**src/rtl/instr_feeder_pkg.sv**
```systemverilog
// Shared types and constants for the instruction sequence feeder.
// Holds the FSM state encoding, RISC-V opcode constants and the idle bus word.
package instr_feeder_pkg;

  typedef enum logic [1:0] {
    IDLE  = 2'd0,
    ISSUE = 2'd1,
    GAP   = 2'd2,
    DONE  = 2'd3
  } feeder_state_e;

  localparam logic [6:0]  I_TYPE_OP = 7'b0010011;
  localparam logic [6:0]  R_TYPE_OP = 7'b0110011;
  localparam logic [31:0] ZERO_WORD = 32'h0000_0000;

  // Opcode field of a 32-bit RISC-V instruction word.
  function automatic logic [6:0] opcode_of(input logic [31:0] word);
    return word[6:0];
  endfunction

endpackage

```
**src/rtl/feeder_table.sv**
```systemverilog
// Program table: DEPTH entries of {instruction, repeat, gap}.
// One synchronous write port and one combinational read port; contents are never reset.
module feeder_table
  import instr_feeder_pkg::*;
#(
  parameter int unsigned DEPTH = 16,
  parameter int unsigned XLEN  = 32,
  parameter int unsigned CNT_W = 8
) (
  input  logic                     clk_i,
  input  logic                     we_i,
  input  logic [$clog2(DEPTH)-1:0] waddr_i,
  input  logic [XLEN-1:0]          winstr_i,
  input  logic [CNT_W-1:0]         wrep_i,
  input  logic [CNT_W-1:0]         wgap_i,
  input  logic [$clog2(DEPTH)-1:0] raddr_i,
  output logic [XLEN-1:0]          rinstr_o,
  output logic [CNT_W-1:0]         rrep_o,
  output logic [CNT_W-1:0]         rgap_o
);

  logic [XLEN-1:0]  instr_mem [DEPTH];
  logic [CNT_W-1:0] rep_mem   [DEPTH];
  logic [CNT_W-1:0] gap_mem   [DEPTH];

  always_ff @(posedge clk_i) begin
    if (we_i) begin
      instr_mem[waddr_i] <= winstr_i;
      rep_mem[waddr_i]   <= wrep_i;
      gap_mem[waddr_i]   <= wgap_i;
    end
  end

  assign rinstr_o = instr_mem[raddr_i];
  assign rrep_o   = rep_mem[raddr_i];
  assign rgap_o   = gap_mem[raddr_i];

endmodule

```
**src/rtl/instr_seq_feeder.sv**
```systemverilog
// Replays a small programmed instruction table to a CPU: each entry is issued
// rep times (consumed only when not stalled), followed by gap idle cycles.
module instr_seq_feeder
  import instr_feeder_pkg::*;
#(
  parameter int unsigned DEPTH = 16,
  parameter int unsigned XLEN  = 32,
  parameter int unsigned CNT_W = 8
) (
  input  logic                     cpu_clk,
  input  logic                     cpu_rst,
  input  logic                     cfg_we,
  input  logic [$clog2(DEPTH)-1:0] cfg_addr,
  input  logic [XLEN-1:0]          cfg_instr,
  input  logic [CNT_W-1:0]         cfg_rep,
  input  logic [CNT_W-1:0]         cfg_gap,
  input  logic [$clog2(DEPTH):0]   num_entries,
  input  logic                     loop_en,
  input  logic                     start,
  input  logic                     abort,
  input  logic                     stall,
  output logic [XLEN-1:0]          cpu_instruction,
  output logic                     cpu_instruction_RDY_BSY,
  output logic                     busy,
  output logic                     done,
  output logic                     err
);

  localparam int unsigned AW = $clog2(DEPTH);
  localparam int unsigned NW = AW + 1;

  feeder_state_e    state_q, state_d;
  logic [AW-1:0]    ptr_q, ptr_d, rd_addr;
  logic [CNT_W-1:0] rep_cnt_q, rep_cnt_d;
  logic [CNT_W-1:0] gap_cnt_q, gap_cnt_d;
  logic [CNT_W-1:0] cur_gap_q, cur_gap_d;
  logic [XLEN-1:0]  cur_instr_q, cur_instr_d;
  logic [NW-1:0]    num_q, num_d;
  logic             loop_q, loop_d;
  logic             err_q, err_d;
  logic [XLEN-1:0]  instr_out_q, instr_out_d;
  logic             rdy_q, rdy_d;
  logic             busy_q, busy_d;
  logic             done_q, done_d;

  logic             tbl_we;
  logic [XLEN-1:0]  tbl_instr, ent_instr;
  logic [CNT_W-1:0] tbl_rep, tbl_gap, ent_rep, ent_gap, rep_load;
  logic             last_entry, num_ok, advance;

  assign tbl_we = cfg_we && (state_q == IDLE);

  feeder_table #(
    .DEPTH (DEPTH),
    .XLEN  (XLEN),
    .CNT_W (CNT_W)
  ) u_table (
    .clk_i    (cpu_clk),
    .we_i     (tbl_we),
    .waddr_i  (cfg_addr),
    .winstr_i (cfg_instr),
    .wrep_i   (cfg_rep),
    .wgap_i   (cfg_gap),
    .raddr_i  (rd_addr),
    .rinstr_o (tbl_instr),
    .rrep_o   (tbl_rep),
    .rgap_o   (tbl_gap)
  );

  assign last_entry = (ptr_q == AW'(num_q - NW'(1)));
  assign num_ok     = (num_entries != '0) && (num_entries <= NW'(DEPTH));

  // The read port always looks at the entry to be loaded next: entry 0 from IDLE, else ptr+1 with wrap.
  always_comb begin
    rd_addr = ptr_q + AW'(1);
    if (state_q == IDLE || last_entry) rd_addr = '0;
  end

  // A write in the start cycle is forwarded so the run sees the updated entry.
  always_comb begin
    ent_instr = tbl_instr;
    ent_rep   = tbl_rep;
    ent_gap   = tbl_gap;
    if (tbl_we && (cfg_addr == rd_addr)) begin
      ent_instr = cfg_instr;
      ent_rep   = cfg_rep;
      ent_gap   = cfg_gap;
    end
  end

  assign rep_load = (ent_rep == '0) ? CNT_W'(1) : ent_rep;

  always_ff @(posedge cpu_clk) begin
    if (cpu_rst) begin
      state_q     <= IDLE;
      ptr_q       <= '0;
      rep_cnt_q   <= '0;
      gap_cnt_q   <= '0;
      cur_gap_q   <= '0;
      cur_instr_q <= '0;
      num_q       <= '0;
      loop_q      <= 1'b0;
      err_q       <= 1'b0;
      instr_out_q <= '0;
      rdy_q       <= 1'b0;
      busy_q      <= 1'b0;
      done_q      <= 1'b0;
    end else begin
      state_q     <= state_d;
      ptr_q       <= ptr_d;
      rep_cnt_q   <= rep_cnt_d;
      gap_cnt_q   <= gap_cnt_d;
      cur_gap_q   <= cur_gap_d;
      cur_instr_q <= cur_instr_d;
      num_q       <= num_d;
      loop_q      <= loop_d;
      err_q       <= err_d;
      instr_out_q <= instr_out_d;
      rdy_q       <= rdy_d;
      busy_q      <= busy_d;
      done_q      <= done_d;
    end
  end

  // Next-state and counter update; abort wins over stall and advance.
  always_comb begin
    state_d     = state_q;
    ptr_d       = ptr_q;
    rep_cnt_d   = rep_cnt_q;
    gap_cnt_d   = gap_cnt_q;
    cur_gap_d   = cur_gap_q;
    cur_instr_d = cur_instr_q;
    num_d       = num_q;
    loop_d      = loop_q;
    err_d       = err_q;
    advance     = 1'b0;

    case (state_q)
      IDLE: begin
        if (start) begin
          if (num_ok) begin
            num_d       = num_entries;
            loop_d      = loop_en;
            err_d       = 1'b0;
            ptr_d       = '0;
            rep_cnt_d   = rep_load;
            cur_gap_d   = ent_gap;
            cur_instr_d = ent_instr;
            state_d     = ISSUE;
          end else begin
            err_d = 1'b1;
          end
        end
      end
      ISSUE: begin
        if (abort) begin
          state_d = IDLE;
        end else if (!stall) begin
          if (rep_cnt_q > CNT_W'(1)) begin
            rep_cnt_d = rep_cnt_q - CNT_W'(1);
          end else begin
            rep_cnt_d = '0;
            if (cur_gap_q != '0) begin
              gap_cnt_d = cur_gap_q;
              state_d   = GAP;
            end else begin
              advance = 1'b1;
            end
          end
        end
      end
      GAP: begin
        if (abort) begin
          state_d = IDLE;
        end else begin
          if (gap_cnt_q != '0) gap_cnt_d = gap_cnt_q - CNT_W'(1);
          if (gap_cnt_q <= CNT_W'(1)) advance = 1'b1;
        end
      end
      DONE: begin
        state_d = IDLE;
      end
      default: begin
        state_d = IDLE;
      end
    endcase

    if (advance) begin
      if (last_entry && !loop_q) begin
        state_d = DONE;
      end else begin
        ptr_d       = rd_addr;
        rep_cnt_d   = rep_load;
        cur_gap_d   = ent_gap;
        cur_instr_d = ent_instr;
        state_d     = ISSUE;
      end
    end
  end

  // Output decode of the next state, captured in registers.
  always_comb begin
    rdy_d       = (state_d == ISSUE);
    instr_out_d = rdy_d ? cur_instr_d : XLEN'(ZERO_WORD);
    busy_d      = (state_d != IDLE);
    done_d      = (state_d == DONE);
  end

  assign cpu_instruction         = instr_out_q;
  assign cpu_instruction_RDY_BSY = rdy_q;
  assign busy                    = busy_q;
  assign done                    = done_q;
  assign err                     = err_q;

endmodule

```
**config.mk**
```make
export PLATFORM = ihp-sg13g2
export DESIGN_NAME = instr_seq_feeder
export DESIGN_NICKNAME = d
export VERILOG_FILES = /design/src/rtl/instr_feeder_pkg.sv /design/src/rtl/feeder_table.sv /design/src/rtl/instr_seq_feeder.sv
export SDC_FILE = /design/constraint.sdc
export NUM_CORES = 1
export LEC_CHECK = 0
export BUFFER_PORTS_ARGS = -buffer_cell sg13g2_buf_2
export CAP_MARGIN = 10
export CORE_ASPECT_RATIO = 1.25
export CORE_MARGIN = 20
export CORE_UTILIZATION = 55
export DETAILED_ROUTE_END_ITERATION = 10
export HOLD_SLACK_MARGIN = 0.15
export PLACE_DENSITY = 0.76
export SKIP_LAST_GASP = 1
export SLEW_MARGIN = 10
export SYNTH_ARGS = -nofsm -noshare
export SYNTH_HDL_FRONTEND = slang
export SYNTH_SLANG_ARGS = --single-unit
```
**constraint.sdc**
```tcl
create_clock -name cpu_clk -period 2.3 [get_ports cpu_clk]
set_input_delay 0.69 -clock cpu_clk [delete_from_list [all_inputs] [get_ports cpu_clk]]
set_output_delay 0.69 -clock cpu_clk [all_outputs]
set_load 0.02 [all_outputs]
```
==> results of run 1 <==
-- cells by family after synthesis --
kind of cell,synth area share
other,0.00009587
multiplexers,0.2385
buffers and inverters,0.05225
AO/OA/AOI/OAI,0.07426
flip-flops,0.5637
AND/OR/NAND/NOR,0.06910
XOR/XNOR,0.002109
-- through the flow --
| stage | area [sq um] | setup WS [ns] |
|---|---|---|
| after floorplan | 82010 | 0.2161 |
| after detailed placement | 84550 | 0.01653 |
| final | 90450 | 0.1086 |
| after CTS | 90400 | 0.07867 |
| after global placement | 84550 | 0.01725 |
| after global routing | 90450 | -0.01562 |
-- cell usage in the layout, fill, tap and decap left out, types with 2 or more instances in the layout --
cell	n
a21o_1	46
a21o_2	4
a21oi_1	99
a221oi_1	76
a22oi_1	44
and2_1	33
and3_1	13
and4_1	2
buf_1	354
buf_16	130
buf_2	206
buf_4	40
buf_8	41
dfrbpq_1	871
inv_1	88
mux2_1	824
mux4_1	81
nand2_1	149
nand2_2	6
nand2b_1	115
nand3_1	37
nand3b_1	28
nand4_1	6
nor2_1	132
nor2b_1	16
nor3_1	49
nor3_2	2
nor4_1	11
o21ai_1	274
or2_1	6
tiehi	871
xnor2_1	7
xor2_1	4
-- repair_timing --
action	in CTS	in global routing
endpoints found under the hold margin	0	0
gates resized for setup	0	10
setup endpoints to repair	0	27
setup buffers	0	2
-- path summary, 6_finish.rpt --
path                           to  slack [ns]  cells past startpoint
hold / removal                err        0.29                      2
hold reg to reg               err        0.29                      2
setup / recovery  cur_instr_q[18]        0.11                     13
setup reg to reg  cur_instr_q[18]        0.11                     13
-- flip-flops by register name (all words and copies together) (netlist names) --
register	flops
cpu_instruction_RDY_BSY	1
cur_gap_q	8
ptr_q	4
u_table.gap_mem	128
u_table.instr_mem	512
loop_q	1
u_table.rep_mem	128
state_q	2
cur_instr_q	32
rep_cnt_q	8
done	1
gap_cnt_q	8
num_q	4
cpu_instruction	32
busy	1
err	1
-- where the power goes --
| part | switching [mW] | internal (mW) | total (mW) |
|---|---|---|---|
| Sequential | 1.23 | 25.2 | 26.4 |
| Combinational | 1.86 | 2.78 | 4.64 |
| Clock | 4.37 | 8.13 | 12.5 |
-- worst reg2reg max path: stages (launching register included) --
cell      delay, ns
dfrbpq_1       0.20
xnor2_1        0.14
mux2_1         0.17
o21ai_1        0.09
buf_8          0.11
buf_2          0.11
a21oi_1        0.23
buf_2          0.25
buf_1          0.20
o21ai_1        0.07
a21o_1         0.12
a221oi_1       0.14
a21o_2         0.14
nor2b_1        0.08
-- metal layers --
layer,track usage,part of all wire
Metal4,0.004293,0.039
Metal5,0,0.00044
Metal3,0.1884,0.43
Metal2,0.2951,0.53
-- final cells by class --
cell class                      instances  area, sq um
Multi-Input combinational cell       2070        29090
Inverter                               88        480.8
Clock buffer                          129         5851
Sequential cell                       871        42670
Clock inverter                          1        5.443
Timing Repair Buffer                  642         6031
Tie cell                              871         6321
Fill cell                            6097        46020
==> flow_metrics.env, run 1 <==
export IMPL_status="complete, but fails checks"
export IMPL_violations="max-fanout violations"
export IMPL_ys_flop_type="dfrbpq_1"
export IMPL_crit_start="ptr_q[3]"
export IMPL_cp_arrival_ns=2.42
export IMPL_hp_start="err"
export IMPL_grt_pass1_vias=29690
export IMPL_root_buffer="buf_16"
export IMPL_grt_max_degree=17
export IMPL_drcViolationCount=0
export IMPL_worst_setup_path_end_kind="flip-flop"
export IMPL_whs_ns=0.2923
export IMPL_cap_viol_max_count=0
export IMPL_netlist_area_sq_um=75700
export IMPL_fin_crit_ns=2.191
export IMPL_layout_drive_gt1_share=0.09311
export IMPL_crit_buf_inv=4
export IMPL_relSlewSlack=0.8428
export IMPL_syn_instance_count=3413
export IMPL_wl_per_cell_um=33.77
export IMPL_layout_nets=4734
export IMPL_grt_util_all_layers=0.1194
export IMPL_p_leak_nw=3531
export IMPL_fin_tns_setup_ns=0
export IMPL_syn_area_per_cell_sq_um=22.18
export IMPL_ir_drop_uv=26340
export IMPL_pin_count=100
export IMPL_wl_metal4_um=6193
export IMPL_place_inst=4540
export IMPL_hp_class="flip-flop to flip-flop"
export IMPL_finalClockSkew_ns=0.009080
export IMPL_clk_latency_ns=0.36
export IMPL_fmax_ghz=0.4563
export IMPL_dieHeight_um=454.8
export IMPL_dr_pass1_iters=5
export IMPL_p_per_area_nw_per_um2=481.5
export IMPL_crit_path_max_incr_delay_ns=0.25
export IMPL_rows=109
export IMPL_ys_top_cells_by_count="dfrbpq_1, mux2_1, o21ai_1"
export IMPL_cts_tree="done"
export IMPL_yosysSeqAreaShare=0.5637
export IMPL_maxSlewViolCount=0
export IMPL_numPortBuffers=99
export IMPL_required_ns=2.53
export IMPL_via_count=28940
export IMPL_well_tap_count=0
export IMPL_design_core_area_sq_um=136500
export IMPL_viasPerCell=6.194
export IMPL_worst_pin_slew_ns=0.3941
export IMPL_diodes=0
export IMPL_start_kind="flip-flop"
export IMPL_synth_top_area_share=0.5637
export IMPL_ctsHoldBuffers=0
export IMPL_path_max_fanout=7
export IMPL_drtIter0Drc=1667
export IMPL_ys_seq_elements=871
export IMPL_drtAntennaViolNets=0
export IMPL_final_core_util=0.6628
export IMPL_ys_types=36
export IMPL_routedLengthmetal2_um=83170
export IMPL_die_x_um=371.8
export IMPL_area_growth_pct=19.48
export IMPL_drv_fanout=1
export IMPL_initial_core_util=0.5547
export IMPL_yosys_warnings=1
export IMPL_route_metal3_wl_um=68330
export IMPL_slowest_stage="buf_2"
export IMPL_cp_top_family="compound AO/OA/AOI/OAI gates"
export IMPL_path_cells="xnor2_1 -> mux2_1 -> o21ai_1 -> buf_8 -> buf_2 -> a21oi_1 -> buf_2 -> buf_1 -> o21ai_1 -> a21o_1 -> a221oi_1 -> a21o_2 -> nor2b_1"
export IMPL_finalHoldViolCount=0
export IMPL_grt_pass1_wl_um=232900
export IMPL_fin_crit_sh=0.9528
export IMPL_fin_cells=4672
export IMPL_wirelength_um=157800
export IMPL_path_class="flip-flop to flip-flop"
export IMPL_yosysTopAreaCell="dfrbpq_1"
export IMPL_die_area_sq_um=169100
export IMPL_synth_area_top_cells="dfrbpq_1, mux2_1, mux4_1, o21ai_1, buf_1"
export IMPL_synth_most_common_cell="dfrbpq_1"
export IMPL_rsz0062_at_grt="yes"
export IMPL_gp_congestion=0.5061
export IMPL_cts_inserted_buffers=126
export IMPL_r2r_start="ptr_q[3]"
export IMPL_cts_max_level=4
export IMPL_setup_viol=0
export IMPL_antenna_found_initial=1
export IMPL_clock_sinks=871
export IMPL_cts_path_max_buffers=3
export IMPL_hpwlAfterDp_um=118600
export IMPL_gr_total_overflow=0
export IMPL_clk_pin_slew_worst_paths_ns=0.03
export IMPL_p_total_mw=43.55
(Power assumes the default switching activity.)
==> run 2, diff against run 1 <==
Settings changed: MAX_ROUTING_LAYER set to Metal4.
==> run 2 against run 1 <==
The flow still finishes with violations (max-fanout violations); worst setup slack worse by 0.0056 ns; clock power about the same; sequential power about the same; register-to-register slack about the same; wire length down 0.12%; clock skew up 0.0023 ns; count of clock-buffer cells in the layout unchanged; cell area about the same; via count down 0.13%; utilization about the same; critical path depth down 4; critical endpoint is now cur_gap_q[5].
==> flow_metrics.env, run 2 (synthesized netlist as in run 1, its figures left out) <==
export IMPL_status="complete, but fails checks"
export IMPL_violations="max-fanout violations"
export IMPL_slowest_stage="mux4_1"
export IMPL_well_tap_count=0
export IMPL_layout_nets=4734
export IMPL_numPortBuffers=99
export IMPL_path_class="flip-flop to flip-flop"
export IMPL_ctsHoldBuffers=0
export IMPL_rows=109
export IMPL_diodes=0
export IMPL_wl_per_cell_um=33.73
export IMPL_finalHoldViolCount=0
export IMPL_required_ns=2.53
export IMPL_layout_drive_gt1_share=0.09354
export IMPL_cts_tree="done"
export IMPL_hp_class="flip-flop to flip-flop"
export IMPL_fillerInstances=6102
export IMPL_worst_setup_path_end_kind="flip-flop"
export IMPL_area_growth_pct=19.50
export IMPL_p_per_area_nw_per_um2=481.5
export IMPL_cts_inserted_buffers=126
export IMPL_hpwlAfterDp_um=118600
export IMPL_antenna_found_initial=1
export IMPL_root_buffer="buf_16"
export IMPL_worst_pin_slew_ns=0.3952
export IMPL_dr_pass1_iters=5
export IMPL_drv_fanout=1
export IMPL_r2r_start="ptr_q[3]"
export IMPL_hp_start="err"
export IMPL_largest_reg_flops=512
export IMPL_fin_crit_sh=0.9552
export IMPL_maxSlewViolCount=0
export IMPL_cts_max_level=4
export IMPL_final_cell_area_sq_um=90460
export IMPL_fmax_ghz=0.4552
export IMPL_cp_arrival_ns=2.42
export IMPL_drtAntennaViolNets=0
export IMPL_clk_pin_slew_worst_paths_ns=0.03
export IMPL_drcViolationCount=0
export IMPL_setup_viol=0
export IMPL_dieHeight_um=454.8
export IMPL_die_x_um=371.8
export IMPL_design_core_area_sq_um=136500
export IMPL_crit_start="ptr_q[3]"
export IMPL_cts_path_max_buffers=3
export IMPL_relSlewSlack=0.8424
export IMPL_finalClockSkew_ns=0.01134
export IMPL_start_kind="flip-flop"
export IMPL_dpl_cell_area_sq_um=84550
export IMPL_reg_largest_list="u_table.instr_mem x512, u_table.gap_mem x128, u_table.rep_mem x128"
export IMPL_grt_util_all_layers=0.1645
export IMPL_top_register="u_table.instr_mem"
export IMPL_clock_sinks=871
export IMPL_gr_total_overflow=0
export IMPL_die_area_sq_um=169100
export IMPL_clk_latency_ns=0.36
export IMPL_wirelength_um=157600
export IMPL_grt_max_degree=17
export IMPL_path_max_fanout=8
export IMPL_viasPerCell=6.186
export IMPL_timing_critical_path_mode_cell="mux2_1"
export IMPL_crit_path_max_incr_delay_ns=0.32
export IMPL_initial_core_util=0.5547
export IMPL_final_cell_mix="dfrbpq_1, tiehi, mux2_1"
export IMPL_pin_count=100
export IMPL_grt_pass1_vias=29970
export IMPL_final_core_util=0.6629
export IMPL_path_cells="xnor2_1 -> mux2_1 -> mux2_1 -> o21ai_1 -> buf_8 -> buf_1 -> buf_2 -> mux4_1 -> a21oi_1"
export IMPL_cap_viol_max_count=0
export IMPL_p_leak_nw=3530
export IMPL_via_count=28900
export IMPL_drtIter0Drc=1724
export IMPL_gp_congestion=0.6294
export IMPL_grt_pass1_wl_um=233500
export IMPL_ir_drop_uv=26230
export IMPL_fin_crit_ns=2.197
run 2: cell count changes in the layout (fill, tap and decap cells not counted):
cell     change
a21oi_1      -1
a21oi_2      +1
buf_1        -1
buf_4        +1
run 2: metal layers:
metal / wire length (um) / global-route usage / vias to the layer above
Metal5: 0 / - / -
Metal1: - / - / 14490
Metal2: 82350 / 0.2937 / 13560
Metal4: 6793 / 0.004491 / 0
Metal3: 68440 / 0.1892 / 847
run 2: metrics by stage:
stage | cells | hold slack, ns | setup TNS (ns) | setup WS, ns | power [mW]
final | 4672 | 0.2886 | 0 | 0.1031 | 43.56
after global routing | 4672 | 0.3077 | -0.02318 | -0.02318 | 44.74
after CTS | 4670 | 0.2895 | 0 | 0.07867 | 43.51
after detailed placement | 4540 | 0.2823 | 0 | 0.01653 | 31.05
after global placement | 4540 | 0.2721 | 0 | 0.01725 | 30.84
after floorplan | 4283 | 0.2623 | 0 | 0.2161 | 29.71
run 2: power breakdown:
part	switching [mW]	total (mW)	internal, mW
clock network	4.38	12.5	8.13
registers	1.22	26.4	25.2
logic	1.86	4.64	2.78
run 2: path summary, 6_finish.rpt:
path	to	slack, ns	cells past startpoint
setup / recovery	cur_gap_q[5]	0.10	9
hold / removal	err	0.29	2
setup reg to reg	cur_gap_q[5]	0.10	9
hold reg to reg	err	0.29	2
run 2: what timing repair did:
action	CTS	global route
setup endpoints to repair	0	25
endpoints found under the hold margin	0	0
setup buffers	0	2
resized for setup	0	11
run 2: final cells by class:
cell class	count	area, sq um	share of cell area
tie cells	871	6321	0.06988
inverters	88	480.8	0.005315
repair buffers	642	6038	0.06675
clock buffers	129	5851	0.06469
flip-flops and latches	871	42670	0.4717
multi-input cells	2070	29090	0.3216
clock inverters	1	5.443	0.00006017
run 2: worst max-delay path, delay by kind of cell, from the launching register on:
kind,cells,cell delay [ns]
AOI/OAI and AO/OA,2,0.29
DFF,1,0.22
xor gates and xnor gates,1,0.15
buffers and inverters,3,0.69
muxes,3,0.71
==> run 3, diff against run 2 <==
Settings changed: ABC_AREA set to 1, CORE_UTILIZATION 55 to 54, PLACE_DENSITY 0.76 to 0.74.
==> run 3 against run 2 <==
Wire length rose by 11%; worst setup slack lost 0.0089 ns; critical path type unchanged; register-to-register slack about the same; critical path depth is 15 higher; synthesized cell count rose by 42%; sequential cell count unchanged; largest cell class unchanged; first-iteration DRC count increased by 52%; the run still ends with max-fanout violations unresolved.
==> flow_metrics.env, run 3 <==
export IMPL_worst_setup_path_end_kind="flip-flop"
export IMPL_hpwlAfterDp_um=134100
export IMPL_whs_ns=0.2847
export IMPL_fin_crit_ns=2.206
export IMPL_layout_nets=6350
export IMPL_drtIter0Drc=2615
export IMPL_rsz0062_at_grt="yes"
export IMPL_finalHoldViolCount=0
export IMPL_ys_seq_elements=871
export IMPL_synth_most_common_cell="o21ai_1"
export IMPL_synth_area_top_cells="dfrbpq_1, o21ai_1, nand2_1, a21oi_1, inv_1"
export IMPL_setup_viol=0
export IMPL_well_tap_count=0
export IMPL_diodes=0
export IMPL_worst_pin_slew_ns=0.4664
export IMPL_required_ns=2.54
export IMPL_cts_path_max_buffers=3
export IMPL_largest_reg_flops=512
export IMPL_clk_pin_slew_worst_paths_ns=0.02
export IMPL_start_kind="flip-flop"
export IMPL_antenna_found_initial=2
export IMPL_grt_max_degree=17
export IMPL_design_core_area_sq_um=142600
export IMPL_wirelength_um=175600
export IMPL_hp_class="flip-flop to flip-flop"
export IMPL_grt_util_all_layers=0.1743
export IMPL_cp_arrival_ns=2.44
export IMPL_fillerInstances=6942
export IMPL_die_area_sq_um=176800
export IMPL_gr_usage_metal4=0.005148
export IMPL_initial_core_util=0.5475
export IMPL_r2r_end="rep_cnt_q[0]"
export IMPL_gp_congestion=0.6085
export IMPL_dr_pass1_iters=5
export IMPL_drv_fanout=1
export IMPL_yosys_warnings=1
export IMPL_grt_pass1_vias=36310
export IMPL_grt_busiest_layer="Metal2"
export IMPL_multi_input_area_sq_um=27930
export IMPL_syn_instance_count=4836
export IMPL_drtAntennaViolNets=0
export IMPL_rows=111
export IMPL_cts_max_level=4
export IMPL_fin_crit_sh=0.9590
export IMPL_yosysTopAreaCell="dfrbpq_1"
export IMPL_numPortBuffers=99
export IMPL_clk_latency_ns=0.36
export IMPL_yosysSeqAreaShare=0.5465
export IMPL_p_leak_nw=3668
export IMPL_crit_end="rep_cnt_q[0]"
export IMPL_seqCellArea_sq_um=42680
export IMPL_die_x_um=380.1
export IMPL_r2r_start="num_q[1]"
export IMPL_clock_sinks=871
export IMPL_ys_types=32
export IMPL_pin_count=100
export IMPL_violations="max-fanout violations"
export IMPL_synth_top_area_share=0.5465
export IMPL_final_cell_mix="o21ai_1, nand2_1, tiehi"
export IMPL_cts_inserted_buffers=126
export IMPL_finalClockSkew_ns=0.01583
export IMPL_dieHeight_um=465.1
export IMPL_drcViolationCount=0
export IMPL_top_register="u_table.instr_mem"
export IMPL_fmax_ghz=0.4534
export IMPL_layout_drive_gt1_share=0.1089
export IMPL_root_buffer="buf_16"
export IMPL_path_class="flip-flop to flip-flop"
export IMPL_wl_per_cell_um=27.92
export IMPL_cts_tree="done"
export IMPL_netlist_area_sq_um=78070
export IMPL_crit_start="num_q[1]"
export IMPL_area_growth_pct=19.92
export IMPL_viasPerCell=5.969
export IMPL_path_max_fanout=8
export IMPL_ys_flop_type="dfrbpq_1"
export IMPL_syn_area_per_cell_sq_um=16.14
export IMPL_ys_top_cells_by_count="o21ai_1, nand2_1, dfrbpq_1"
export IMPL_final_core_util=0.6566
export IMPL_maxSlewViolCount=0
export IMPL_cap_viol_max_count=0
export IMPL_layout_commonest_cell="o21ai_1"
export IMPL_metal3_usage=0.1889
export IMPL_ff2ff_setup_slack_ns=0.09
export IMPL_reg2regPathDepth=24
export IMPL_gr_total_overflow=0
export IMPL_status="complete, but fails checks"
export IMPL_via_count=37540
export IMPL_grt_pass1_wl_um=263700
export IMPL_p_per_area_nw_per_um2=462.6
export IMPL_ir_drop_uv=14750
export IMPL_gr_usage_metal2=0.3254
export IMPL_relSlewSlack=0.8140
export IMPL_reg_largest_list="u_table.instr_mem x512, u_table.gap_mem x128, u_table.rep_mem x128"
-- run 3: how the worst min path moves through the flow --
stage	start	endpoint	slack [ns]	cells after the start
global placement	u_table.rep_mem[6][0]	u_table.rep_mem[6][0]	0.27	2
finish	u_table.instr_mem[6][21]	u_table.instr_mem[6][21]	0.28	2
global route	u_table.instr_mem[3][26]	u_table.instr_mem[3][26]	0.30	2
detailed placement	u_table.rep_mem[8][4]	u_table.rep_mem[8][4]	0.28	2
CTS	u_table.instr_mem[15][5]	u_table.instr_mem[15][5]	0.29	2
floorplan	loop_q	done	0.26	1
-- run 3: power breakdown --
group / internal [mW] / total, mW / switching [mW]
combinational: 1.98 / 4.66 / 2.68
clock: 8.13 / 12.6 / 4.44
sequential: 24.9 / 26.1 / 1.16
total: 35.0 / 43.3 / 8.28
-- run 3: metrics by stage --
stage / setup TNS (ns) / worst slack [ns] / instances / cell area, sq um / power (mW)
finish: 0 / 0.09420 / 6288 / 93620 / 43.31
global placement: -0.05681 / -0.02921 / 6140 / 87090 / 30.42
CTS: 0 / 0.01282 / 6275 / 93000 / 43.16
floorplan: 0 / 0.3709 / 5706 / 84390 / 29.14
global route: -0.7256 / -0.07539 / 6288 / 93620 / 44.64
detailed placement: -0.09481 / -0.05937 / 6142 / 87100 / 30.66
-- run 3: logic make-up (layout without fill, tap and decap cells) --
kind of cell | Yosys count | count (layout) | share of synthesized area
other | 1 | 871 | 0.00009296
and+or+nand+nor | 1576 | 1576 | 0.1600
AOI/OAI and AO/OA | 1593 | 1593 | 0.1945
buffers and inverters | 786 | 1368 | 0.09719
DFF | 871 | 871 | 0.5465
xor gates and xnor gates | 9 | 9 | 0.001673
-- run 3: what timing repair did --
item,in CTS,in global routing
hold buffers,0,0
pin swaps,2,20
gates resized for setup,2,94
endpoints found under the setup margin,8,87
setup buffers,3,13
-- run 3: area by class of cell --
type | count | share of cell area
clock buffer | 129 | 0.06250
clock inverter | 1 | 0.00005814
inverter | 353 | 0.02079
multi-input combinational | 3178 | 0.2983
sequential | 871 | 0.4558
tie | 871 | 0.06752
timing repair buffer | 885 | 0.09494
-- run 3: critical path: stages, from the launching register on --
cell and delay, ns:
dfrbpq_2 0.21, nor2_2 0.09, nand2_1 0.08, nand2_1 0.05
nand2_1 0.06, nor2_1 0.08, nand2_2 0.08, nand3_1 0.06
buf_4 0.11, buf_4 0.10, inv_4 0.07, nand2_1 0.05
nand3_1 0.09, nor2_2 0.09, buf_2 0.11, buf_8 0.10
buf_2 0.12, nand2_1 0.12, nand2_1 0.07, nand2_1 0.07
nor2_2 0.07, nand2_2 0.05, nand2_2 0.04, nand2_2 0.05
a21oi_2 0.06
-- run 3: layer usage --
metal	vias up	wire, um
Metal1	18760	-
Metal2	17400	92370
Metal3	1376	72340
Metal4	0	10860
Metal5	-	0
